$ cat config.mk
export PLATFORM = ihp-sg13g2
export DESIGN_NAME = bin_pipe_reg
export DESIGN_NICKNAME = d
export VERILOG_FILES = /design/src/rtl/bin_pipe_reg_pkg.sv /design/src/rtl/bin_pipe_stage.sv /design/src/rtl/bin_pipe_reg.sv
export SDC_FILE = /design/constraint.sdc
export NUM_CORES = 1
export LEC_CHECK = 0
export ABC_AREA = 1
export BUFFER_PORTS_ARGS = -buffer_cell sg13g2_buf_2
export CORE_AREA = 18 18 81 84
export CTS_CLUSTER_DIAMETER = 50
export CTS_CLUSTER_SIZE = 7
export DETAILED_ROUTE_END_ITERATION = 7
export DIE_AREA = 0 0 99 102
export GPL_TIMING_DRIVEN = 0
export HOLD_SLACK_MARGIN = 0.12
export MAX_ROUTING_LAYER = Metal4
export REMOVE_ABC_BUFFERS = 1
export SYNTH_ARGS = -nofsm -noshare
export SYNTH_HDL_FRONTEND = slang
export SYNTH_SLANG_ARGS = --single-unit
$ cat constraint.sdc
create_clock -name clk -period 1 [get_ports clk]
set_clock_uncertainty 0.2 [all_clocks]
set_input_delay 0.2 -clock clk [delete_from_list [all_inputs] [get_ports clk]]
set_output_delay 0.2 -clock clk [all_outputs]
set_load 0.1 [all_outputs]
$ cat src/rtl/bin_pipe_reg_pkg.sv
// Shared helpers for the elastic multi-share pipeline register.
// Share packing and occupancy sizing live here so every file agrees.
package bin_pipe_reg_pkg;

  function automatic int occ_w(input int l);
    return $clog2(l + 1);
  endfunction

  function automatic int share_lo(input int s, input int w);
    return s * w;
  endfunction

endpackage

$ cat src/rtl/bin_pipe_stage.sv
// One elastic stage: a valid flag plus D independent share registers.
// Each share owns its own flops; nothing here mixes two shares.
import bin_pipe_reg_pkg::*;

(* keep_hierarchy = "yes", DONT_TOUCH = "yes" *)
module bin_pipe_stage #(
  parameter int W = 1,
  parameter int D = 2
) (
  input  logic         clk,
  input  logic         rst,
  input  logic         load,
  input  logic         src_valid,
  input  logic [D*W-1:0] src_data,
  output logic         v,
  output logic [D*W-1:0] data
);

  always_ff @(posedge clk) begin
    if (rst)       v <= 1'b0;
    else if (load) v <= src_valid;
  end

  for (genvar s = 0; s < D; s++) begin : g_share
    logic [W-1:0] q;

    // Bubbles never overwrite stored shares.
    always_ff @(posedge clk) begin
      if (rst)
        q <= '0;
      else if (load && src_valid)
        q <= src_data[share_lo(s, W) +: W];
    end

    assign data[share_lo(s, W) +: W] = q;
  end

endmodule

$ cat src/rtl/bin_pipe_reg.sv
// Elastic L-deep pipeline of D-share words with per-stage valid/ready.
// Empty stages absorb upstream words even while the output stalls.
import bin_pipe_reg_pkg::*;

(* keep_hierarchy = "yes", DONT_TOUCH = "yes" *)
module bin_pipe_reg #(
  parameter int W = 1,
  parameter int D = 2,
  parameter int L = 2
) (
  input  logic                clk,
  input  logic                rst,
  input  logic                in_valid,
  output logic                in_ready,
  input  logic [D*W-1:0]      in_data,
  output logic                out_valid,
  input  logic                out_ready,
  output logic [D*W-1:0]      out_data,
  output logic [occ_w(L)-1:0] occupancy
);

  localparam int OW = occ_w(L);

  logic [L-1:0]   v;
  logic [L:0]     rdy;
  logic [D*W-1:0] dq [L];

  // Ready ripples from the output back toward the input.
  always_comb begin
    rdy    = '0;
    rdy[L] = out_ready;
    for (int k = L - 1; k >= 0; k--)
      rdy[k] = !v[k] || rdy[k+1];
  end

  for (genvar k = 0; k < L; k++) begin : g_stage
    logic           sv;
    logic [D*W-1:0] sd;

    if (k == 0) begin : g_head
      assign sv = in_valid;
      assign sd = in_data;
    end else begin : g_body
      assign sv = v[k-1];
      assign sd = dq[k-1];
    end

    bin_pipe_stage #(
      .W(W),
      .D(D)
    ) u_stage (
      .clk      (clk),
      .rst      (rst),
      .load     (rdy[k]),
      .src_valid(sv),
      .src_data (sd),
      .v        (v[k]),
      .data     (dq[k])
    );
  end

  always_comb begin
    occupancy = '0;
    for (int k = 0; k < L; k++)
      occupancy = occupancy + OW'(v[k]);
  end

  assign in_ready  = rdy[0];
  assign out_valid = v[L-1];
  assign out_data  = dq[L-1];

endmodule

After elaboration in Yosys (flattened, before gate mapping)

Index checks and enable logic that the tools add are counted.

Flip-flop bits (word level): 6
Output and inout port bits: 6
Logic and storage cells: 13
Input bits: 6

Reduce and logical (&&, ||, !) cells: 6
Add/sub/neg operators: 1

Operator list:

| operator            | count |
|---|---|
| $add A1 B1 Y2       | 1 |
| $logic_and A1 B1 Y1 | 2 |
| $logic_not A1 Y1    | 2 |
| $logic_or A1 B1 Y1  | 2 |

Longest topological paths before layout

Gate-level depths: netlist of the first run.

Depth in word-level cells: 4
Depth in mapped cells: 6
Mapped depth without buffers: 6

Modules after synthesis

Netlist of the first run, hierarchy kept.

By module, submodules not included:

| module         | area an instance (µm²) | cells each | times used | sequential area each (µm²) |
|---|---|---|---|---|
| bin_pipe_stage | 290.3                  | 22         | 2          | 147.0 |
| bin_pipe_reg   | 49.0                   | 6          | 1          | 0.0 |

Worst setup path before layout of the first run

OpenSTA, ideal clock, no wires.

Path kind: reg-to-reg
From: register g_stage[1].u_stage.v
To: register g_stage[0].u_stage.g_share[0].q
Slack: -1.007 ns
Arrival time: 1.687 ns
Library setup time: 0.120 ns
Data required time: 0.680 ns
Cell stages (with the launch flop): 4
Period minus slack after synthesis: 2.007 ns
Cell sequence: dfrbpq_1 -> nand3_1 -> nand3_1 -> nor2b_1

Cells in the longest elaborated chain, start to end: 4

RTL lines:

| element                         | line                 | source |
|---|---|---|
| from (decl)                     | bin_pipe_stage.sv:15 | `output logic v,` |
| from (signal assigned)          | bin_pipe_stage.sv:21 | `else if (load) v <= src_valid;` |
| $logic_not A1 Y1                | bin_pipe_reg.sv:33   | `rdy[k] = !v[k] \|\| rdy[k+1];` |
| $logic_or A1 B1 Y1 (2 in a row) | bin_pipe_reg.sv:33   |  |
| named net in_ready              | bin_pipe_reg.sv:14   | `output logic in_ready,` |
| $logic_and A1 B1 Y1             | bin_pipe_stage.sv:31 | `else if (load && src_valid)` |
| to (signal assigned)            | bin_pipe_stage.sv:32 | `q <= src_data[share_lo(s, W) +: W];` |
| to (decl)                       | bin_pipe_stage.sv:25 | `logic [W-1:0] q;` |

The timed path passes the listed nets, and every way through them passes these cells.
A chain may end at the register's enable or synchronous reset.

Worst setup path in the final report of the first run

From: register g_stage[1].u_stage.v
To: output port in_ready

Cells in the longest elaborated chain, start to end: 3

RTL lines:

| element                         | line |
|---|---|
| $logic_not A1 Y1                | bin_pipe_reg.sv:33 |
| $logic_or A1 B1 Y1 (2 in a row) | bin_pipe_reg.sv:33 |
| to (decl)                       | bin_pipe_reg.sv:14 |

Every way passes these cells.

==> results.py, run 1 <==
metrics = {
    "worst_setup_path": {
        "required_ns": 0.60,
        "cpPeakStageDelay_ns": 0.22,
        "crit_start": "g_stage[1].u_stage/v",
        "cp_slowest_cell": "dfrbpq_2",
        "crit_chain": "nand3_1 -> buf_8",
        "reg2regPathDepth": 7,
        "worstPathMaxFanout": 6,
        "start_kind": "register",
        "cp.arrival_ns": 0.67,
        "cp-end-kind": "output port",
        "critPathKind": "reg -> out",
        "r2r_start": "g_stage[1].u_stage/v",
    },
    "sta": {
        "drv_fanout": 0,
        "whs_ns": 0.1397,
        "max_freq_ghz": 0.9362,
        "period_minus_slack_ns": 1.068,
        "finalCritPeriodShare_pct": 106.8,
        "fin_ws_ns": -0.06814,
        "setup_tns_ns": -0.2591,
        "slew_violations": 0,
        "rsz0062_at_grt": "true",
        "hold_viol_final": 0,
        "worst_pin_slew_ns": 0.2148,
        "setup_viol": 6,
        "slew_headroom_pct": 91.43,
    },
    "outcome": {
        "violations": "setup timing",
        "status": "finished, violations left",
    },
    "synthesis": {
        "syn_area_per_cell_um2": 12.59,
        "netlist_instances": 50,
        "synth.yosys.warnings": 15,
        "synth_area_um2": 629.6,
        "synth.distinct_cells": 11,
        "synth-seq-cells": 6,
        "yosysSeqAreaShare_pct": 46.69,
    },
    "global_routing": {
        "antenna_found_initial": 0,
        "grt_pass1_wl_um": 1893,
        "overflow": 0,
        "grt_pass1_vias": 353,
        "grt_max_degree": 7,
        "grt_usage_pct": 2.448,
    },
    "route": {
        "via_per_inst": 4.616,
        "first_iter_violations": 25,
        "drc_errors": 0,
        "wl_per_cell_um": 15.99,
        "metal3RoutedLength_um": 593,
        "routed.top_layer": "Metal4",
        "dr_wl_metal4_um": 13,
        "drt-metal2-wl_um": 560,
        "vias": 337,
        "detail_route.first_pass.iterations": 4,
        "ant_nets": 0,
        "routed_wl_um": 1167,
    },
    "floorplan": {
        "design.core.area_um2": 4010,
        "num_tap_cells": 0,
        "die_area_um2": 10100,
        "start_util_pct": 15.70,
        "pin_count": 12,
        "die_x_um": 99,
        "die_height_um": 102,
        "rows": 17,
    },
    "clocking": {
        "htreeDepth": 1,
        "clock_latency_ns": 0.14,
        "clockBufferDepth": 2,
        "cts_root_buf": "buf_2",
        "cts.clk_slew.worst_paths_ns": 0.04,
        "numCtsBuffers": 3,
        "cts_sinks": 6,
        "cts_tree": "done",
    },
    "power_and_ir_drop": {
        "powerDensity_nw_per_um2": 612.6,
        "p_leak_nw": 194.6,
        "vdd_drop_max_uv": 4532,
    },
    "hold_path": {
        "min_path_cells": 2,
        "holdCritStartpoint": "g_stage[1].u_stage/v",
        "hold_path_class": "reg -> reg",
    },
    "cells_and_area": {
        "final_layout_size_suffix_gt1_share_pct": 26.03,
        "finalNetCount": 81,
        "area_growth_pct": 47.84,
        "antennaDiodeCount": 0,
    },
    "placed_design": {
        "io_buffers": 11,
        "place.gp.congestion": 0.6066,
    },
    "job": {
        "max_cap_violations": 0,
    },
}
kinds of logic after synthesis:
logic type                after synthesis  share of synthesized area (%)
AOI/OAI and AO/OA                       2                          2.882
xor gates and xnor gates                1                          2.305
buffers and inverters                  16                          14.99
DFF                                     6                          46.69
other                                   2                          2.305
and+or+nand+nor                        23                          30.84
power by group:
part	total, mW	internal, mW	switching, mW
clock network	0.110	0.0588	0.0515
registers	0.349	0.342	0.00646
logic	0.111	0.0438	0.0673
total	0.570	0.445	0.125
cell usage after synthesis (all sizes together):
| master | number | area share [%] |
|---|---|---|
| inv | 12 | 10 |
| nand2 | 12 | 15 |
| dfrbpq | 6 | 47 |
| nand3 | 5 | 7.2 |
| buf | 4 | 4.6 |
| nor2b | 4 | 5.8 |
| a21oi | 2 | 2.9 |
| nand2b | 2 | 2.9 |
| tiehi | 2 | 2.3 |
| xor2 | 1 | 2.3 |
timing repair:
item                                   CTS  global route
gates resized for setup                  8             3
hold buffers                             4             2
pin swaps                                2             1
setup endpoints to repair                7             8
endpoints found under the hold margin    6             2
setup buffers                            4             2
flip-flops by register name, summed over array words and instances (netlist names):
register,flops
g_stage.u_stage/v,2
g_stage.u_stage/g_share.q,4
final timing paths:
path | slack [ns] | endpoint
worst min register to register | 0.14 | g_stage[1].u_stage/v
worst max register to register | -0.04 | g_stage[0].u_stage/g_share[0].q
worst max-delay path | -0.07 | in_ready
worst min-delay path | 0.14 | g_stage[1].u_stage/v
critical path: cells and delay by family, from the launching register on:
kind                   cells  cell delay [ns]
flip-flops                 1             0.22
AND/OR/NAND/NOR            1             0.15
buffers and inverters      1             0.15
metrics by stage:
stage / std cells / utilization, % / power [mW] / instance area [µm²] / setup slack [ns]
after floorplan: 50 / - / 0.4174 / 629.6 / -1.007
after global placement: 61 / 18.19 / 0.4385 / 729.4 / -0.1410
after detailed placement: 61 / 18.19 / 0.4396 / 729.4 / -0.1358
after CTS: 71 / 22.22 / 0.5747 / 890.9 / -0.07899
after global routing: 73 / 23.21 / 0.5970 / 930.8 / -0.1179
final: 73 / 23.21 / 0.5702 / 930.8 / -0.06814
cell usage in the layout (no fill, tap or decap), drive strengths merged:
cell	Yosys	routed
a21oi	2	2
nand3	5	5
buf	4	18
dfrbpq	6	6
nand2	12	12
nor2b	4	4
xor2	1	1
nand2b	2	2
tiehi	2	6
dlygate4sd3	0	5
inv	12	12
cell type report:
cell class | count | area, µm²
clock buffers | 3 | 27.22
fillers | 303 | 3079
inverters | 12 | 67.13
multi-input cells | 26 | 226.8
flip-flops and latches | 6 | 297.6
tie cells | 6 | 43.55
repair buffers | 20 | 268.5
per-layer routing:
layer	up-vias	global-route usage, %
Metal1	185	-
Metal2	145	3.902
Metal3	7	3.233
Metal4	0	0
Metal5	-	-
Note: power is estimated with default switching activity, not from simulation.
==> inputs of run 2 (changes only) <==
--- a/config.mk
+++ b/config.mk
@@ -8,4 +8,5 @@
 export ABC_AREA = 1
 export BUFFER_PORTS_ARGS = -buffer_cell sg13g2_buf_2
+export CAP_MARGIN = 20
 export CORE_AREA = 18 18 81 84
 export CTS_CLUSTER_DIAMETER = 50
==> constraint.sdc (replaced) <==
create_clock -name clk -period 1 [get_ports clk]
set_clock_uncertainty 0.2 [all_clocks]
set_input_delay 0.1 -clock clk [delete_from_list [all_inputs] [get_ports clk]]
set_output_delay 0.1 -clock clk [all_outputs]
set_load 0.1 [all_outputs]
==> results.py, run 2 (same netlist as run 1, synthesis figures left out) <==
metrics = {
    "worst_setup_path": {
        "crit_chain": "nand3_1 -> buf_1 -> buf_8",
        "crit_start": "g_stage[1].u_stage/v",
        "cp_slowest_cell": "dfrbpq_2",
        "cpPeakStageDelay_ns": 0.22,
        "cp.arrival_ns": 0.69,
        "path_buf_inv": 2,
        "crit_family": "flip-flops",
        "r2r_start": "g_stage[1].u_stage/v",
        "start_kind": "register",
        "cp-end-kind": "output port",
        "r2r-end": "g_stage[0].u_stage/g_share[0].q",
        "reg2regPathDepth": 7,
        "required_ns": 0.70,
        "worstPathMaxFanout": 6,
        "critPathKind": "reg -> out",
        "r2r_setup_slack_ns": 0.02,
    },
    "route": {
        "drc_errors": 0,
        "via_per_inst": 4.452,
        "detail_route.first_pass.iterations": 4,
        "ant_nets": 0,
        "wl_per_cell_um": 15.30,
        "vias": 325,
        "routed_wl_um": 1117,
        "first_iter_violations": 11,
    },
    "floorplan": {
        "pin_count": 12,
        "start_util_pct": 15.70,
        "rows": 17,
        "die_area_um2": 10100,
        "design.core.area_um2": 4010,
        "die_x_um": 99,
        "num_tap_cells": 0,
        "die_height_um": 102,
    },
    "cells_and_area": {
        "area_growth_pct": 42.65,
        "stdcell_area_um2": 898.1,
        "nFillCells": 307,
        "final_layout_size_suffix_gt1_share_pct": 26.03,
        "fin_util_pct": 22.40,
        "antennaDiodeCount": 0,
        "regMostFlops": "g_stage.u_stage/g_share.q",
        "finalNetCount": 81,
        "largest_reg_flops": 4,
        "mostFrequentLayoutCells": "12 x inv_1, 12 x buf_2, 10 x nand2_1",
        "largest_registers": "g_stage.u_stage/g_share.q (4), g_stage.u_stage/v (2)",
    },
    "clocking": {
        "cts.clk_slew.worst_paths_ns": 0.04,
        "cts_sinks": 6,
        "htreeDepth": 1,
        "clockBufferDepth": 2,
        "cts_tree": "done",
        "ctsHoldBuffers": 4,
        "clock_latency_ns": 0.14,
        "numCtsBuffers": 3,
        "cts_root_buf": "buf_2",
    },
    "sta": {
        "slew_violations": 0,
        "max_freq_ghz": 1.006,
        "setup_viol": 0,
        "period_minus_slack_ns": 0.9942,
        "drv_fanout": 0,
        "slew_headroom_pct": 91.43,
        "finalCritPeriodShare_pct": 99.42,
        "rsz0062_at_grt": "true",
        "worst_pin_slew_ns": 0.2149,
        "setup_tns_ns": 0,
        "hold_viol_final": 0,
    },
    "global_routing": {
        "grt_max_degree": 8,
        "grt_pass1_wl_um": 1864,
        "grt_pass1_vias": 349,
        "antenna_found_initial": 0,
        "overflow": 0,
        "grt_usage_pct": 2.390,
    },
    "hold_path": {
        "hold_path_class": "in -> reg",
        "min_path_cells": 5,
        "min_to": "g_stage[1].u_stage/v",
        "holdCritStartpoint": "out_ready",
    },
    "job": {
        "max_cap_violations": 0,
    },
    "placed_design": {
        "dpl-instance-area_um2": 729.4,
        "place.gp.congestion": 0.6066,
        "io_buffers": 11,
    },
    "power_and_ir_drop": {
        "p_leak_nw": 195.5,
        "powerDensity_nw_per_um2": 630.7,
        "vdd_drop_max_uv": 5149,
    },
    "outcome": {
        "status": "completed",
    },
}
[run 2: cell types whose count changed in the layout (fill, tap and decap cells not counted), sizes merged]
| cell | before | now |
|---|---|---|
| dlygate4sd3 | 5 | 4 |
| buf | 18 | 19 |
[run 2: tightest hold or removal path, delay by kind of cell]
family / cells / cell delay, ns
AO/OA/AOI/OAI: 1 / 0.05
buffers and inverters: 2 / 0.09
AND/OR/NAND/NOR: 2 / 0.17
[run 2: metal layers]
metal,wire (µm),GRT usage [%],vias to the layer above
Metal4,2,0,0
Metal5,0,-,-
Metal3,585,3.159,2
Metal2,530,3.808,137
Metal1,-,-,186
[run 2: metrics by stage]
stage | std cells | total power, mW | setup WS, ns | hold slack (ns)
final | 73 | 0.5665 | 0.005843 | 0.09976
after global routing | 73 | 0.5933 | -0.04182 | 0.1224
after CTS | 69 | 0.5715 | -0.007744 | 0.08171
after detailed placement | 61 | 0.4396 | -0.02672 | 0.05389
after global placement | 61 | 0.4385 | -0.03249 | 0.04745
after floorplan | 50 | 0.4174 | -1.007 | -0.04728
[run 2: worst max path at each step]
stage | to | slack, ns | cells after the start
floorplan | g_stage[0].u_stage/g_share[0].q | -1.01 | 3
global placement | in_ready | -0.03 | 2
detailed placement | in_ready | -0.03 | 2
CTS | in_ready | -0.008 | 2
global route | in_ready | -0.04 | 3
finish | in_ready | 0.006 | 3
[run 2: power breakdown]
group | internal, mW | switching (mW)
Clock | 0.0588 | 0.0515
Sequential | 0.342 | 0.00671
Combinational | 0.0411 | 0.0659
Total | 0.442 | 0.124
[run 2: cell type report]
class	count	area [µm²]	share of cell area [%]
Sequential cell	6	297.6	33.13
Timing Repair Buffer	20	237.7	26.46
Multi-Input combinational cell	26	226.8	25.25
Inverter	12	65.32	7.273
Tie cell	6	43.55	4.848
Clock buffer	3	27.22	3.030
[run 2: timing repair]
item / CTS / global route
endpoints found under the setup margin: 6 / 6
gates resized for setup: 5 / 3
endpoints found under the hold margin: 6 / 1
pin swaps: 2 / 1
setup buffers: 1 / 4
==> inputs of run 3 (changes only) <==
- REMOVE_ABC_BUFFERS: 1 -> default
==> results.py, run 3 (same netlist as run 1, synthesis figures left out) <==
metrics = {
    "worst_setup_path": {
        "cp_slowest_cell": "dfrbpq_2",
        "cp-end-kind": "output port",
        "reg2regPathDepth": 4,
        "worstPathMaxFanout": 6,
        "start_kind": "register",
        "crit_start": "g_stage[1].u_stage/v",
        "r2r-end": "g_stage[0].u_stage/v",
        "crit_chain": "nand3_1 -> buf_2 -> buf_16",
        "path_buf_inv": 2,
        "cp_num_cells": 3,
        "crit_end": "in_ready",
        "crit_family": "flip-flops",
        "r2r_start": "g_stage[1].u_stage/v",
        "cp.arrival_ns": 0.68,
        "r2r_setup_slack_ns": 0.06,
        "required_ns": 0.70,
        "cpPeakStageDelay_ns": 0.22,
        "critPathKind": "reg -> out",
    },
    "sta": {
        "slew_headroom_pct": 91.43,
        "whs_ns": 0.08670,
        "hold_viol_final": 0,
        "finalCritPeriodShare_pct": 97.80,
        "period_minus_slack_ns": 0.9780,
        "slew_violations": 0,
        "setup_viol": 0,
        "setup_tns_ns": 0,
        "rsz0062_at_grt": "true",
        "drv_fanout": 0,
        "max_freq_ghz": 1.023,
        "worst_pin_slew_ns": 0.2148,
    },
    "clocking": {
        "clockBufferDepth": 2,
        "numCtsBuffers": 3,
        "cts_sinks": 6,
        "cts.clk_slew.worst_paths_ns": 0.04,
        "clock_latency_ns": 0.14,
        "ctsHoldBuffers": 4,
        "cts_root_buf": "buf_2",
        "htreeDepth": 1,
        "cts_tree": "done",
    },
    "route": {
        "ant_nets": 0,
        "via_per_inst": 4.139,
        "vias": 327,
        "first_iter_violations": 20,
        "drc_errors": 0,
        "wl_per_cell_um": 14.20,
        "routed_wl_um": 1122,
        "detail_route.first_pass.iterations": 3,
    },
    "cells_and_area": {
        "final_layout_size_suffix_gt1_share_pct": 25.32,
        "antennaDiodeCount": 0,
        "area_growth_pct": 53.31,
        "fin_util_pct": 24.07,
        "mostFrequentLayoutCell": "buf_2",
        "nFillCells": 289,
        "mostFrequentLayoutCells": "12 x buf_2, 11 x inv_1, 10 x nand2_1, 10 x buf_1, 6 x tiehi",
        "finalNetCount": 86,
        "largest_reg_flops": 4,
        "regMostFlops": "g_stage.u_stage/g_share.q",
        "largest_registers": "g_stage.u_stage/g_share.q (4), g_stage.u_stage/v (2)",
    },
    "floorplan": {
        "num_tap_cells": 0,
        "die_area_um2": 10100,
        "die_height_um": 102,
        "start_util_pct": 15.70,
        "pin_count": 12,
        "rows": 17,
        "design.core.area_um2": 4010,
        "die_x_um": 99,
    },
    "outcome": {
        "status": "completed",
    },
    "placed_design": {
        "place.gp.congestion": 0.6351,
        "hpwlAfterDp_um": 835.6,
        "io_buffers": 11,
    },
    "power_and_ir_drop": {
        "powerDensity_nw_per_um2": 608.2,
        "p_leak_nw": 194.8,
        "vdd_drop_max_uv": 1927,
    },
    "global_routing": {
        "grt_pass1_wl_um": 1915,
        "antenna_found_initial": 0,
        "grt_pass1_vias": 358,
        "overflow": 0,
        "grt_usage_pct": 2.477,
        "grt_max_degree": 7,
    },
    "hold_path": {
        "hold_path_class": "in -> reg",
    },
    "job": {
        "max_cap_violations": 0,
    },
}
==> run 3: worst min path at each step <==
stage,startpoint,end,cells past startpoint,slack [ns]
after floorplan,rst,g_stage[1].u_stage/v,1,-0.05
after global placement,rst,g_stage[0].u_stage/v,2,0.05
after detailed placement,rst,g_stage[1].u_stage/v,2,0.05
after CTS,out_ready,g_stage[1].u_stage/v,5,0.08
after global routing,out_ready,g_stage[1].u_stage/v,5,0.10
final,out_ready,g_stage[1].u_stage/v,5,0.09
==> run 3: through the flow <==
step           instance area [µm²]  setup slack (ns)  power [mW]  std cells
6_report                     965.3           0.02202      0.5871         79
3_3_place_gp                 762.0          -0.02738      0.4434         65
2_1_floorplan                662.3           -0.7505      0.4223         54
4_1_cts                      914.5          0.001509      0.5850         77
5_1_grt                      965.3          -0.04762      0.6164         79
3_5_place_dp                 762.0          -0.04430      0.4443         65
==> run 3: report_power, final <==
part / total (mW) / switching (mW) / internal, mW
clock: 0.125 / 0.0545 / 0.0701
combinational: 0.114 / 0.0678 / 0.0460
sequential: 0.348 / 0.00646 / 0.342
==> run 3: layer usage <==
layer	wire length (µm)	vias to the layer above	global-route usage, %	share of wire (%)
Metal5	0	-	-	0
Metal4	0	0	0	0
Metal3	579	0	3.605	52
Metal2	542	131	3.526	48
Metal1	-	196	-	-
==> run 3: worst min-delay path: stages <==
cell,delay (ns)
buf_2,0.05
inv_1,0.03
nand2_1,0.07
nand2b_1,0.09
a21oi_1,0.05
==> run 3: what timing repair did <==
item | in CTS | in global routing
setup buffers | 4 | 3
endpoints found under the setup margin | 6 | 6
gates resized for setup | 5 | 3
pin swaps | 1 | 1
hold endpoints to repair | 6 | 1
==> run 3: final cells by class <==
| class | instances | area, µm² | share of cell area, % |
|---|---|---|---|
| inverters | 12 | 67.13 | 6.955 |
| tie cells | 6 | 43.55 | 4.511 |
| multi-input cells | 26 | 226.8 | 23.50 |
| repair buffers | 21 | 266.7 | 27.63 |
| flip-flops and latches | 6 | 297.6 | 30.83 |
| clock buffers | 4 | 34.47 | 3.571 |
| plain buffers | 4 | 29.03 | 3.008 |
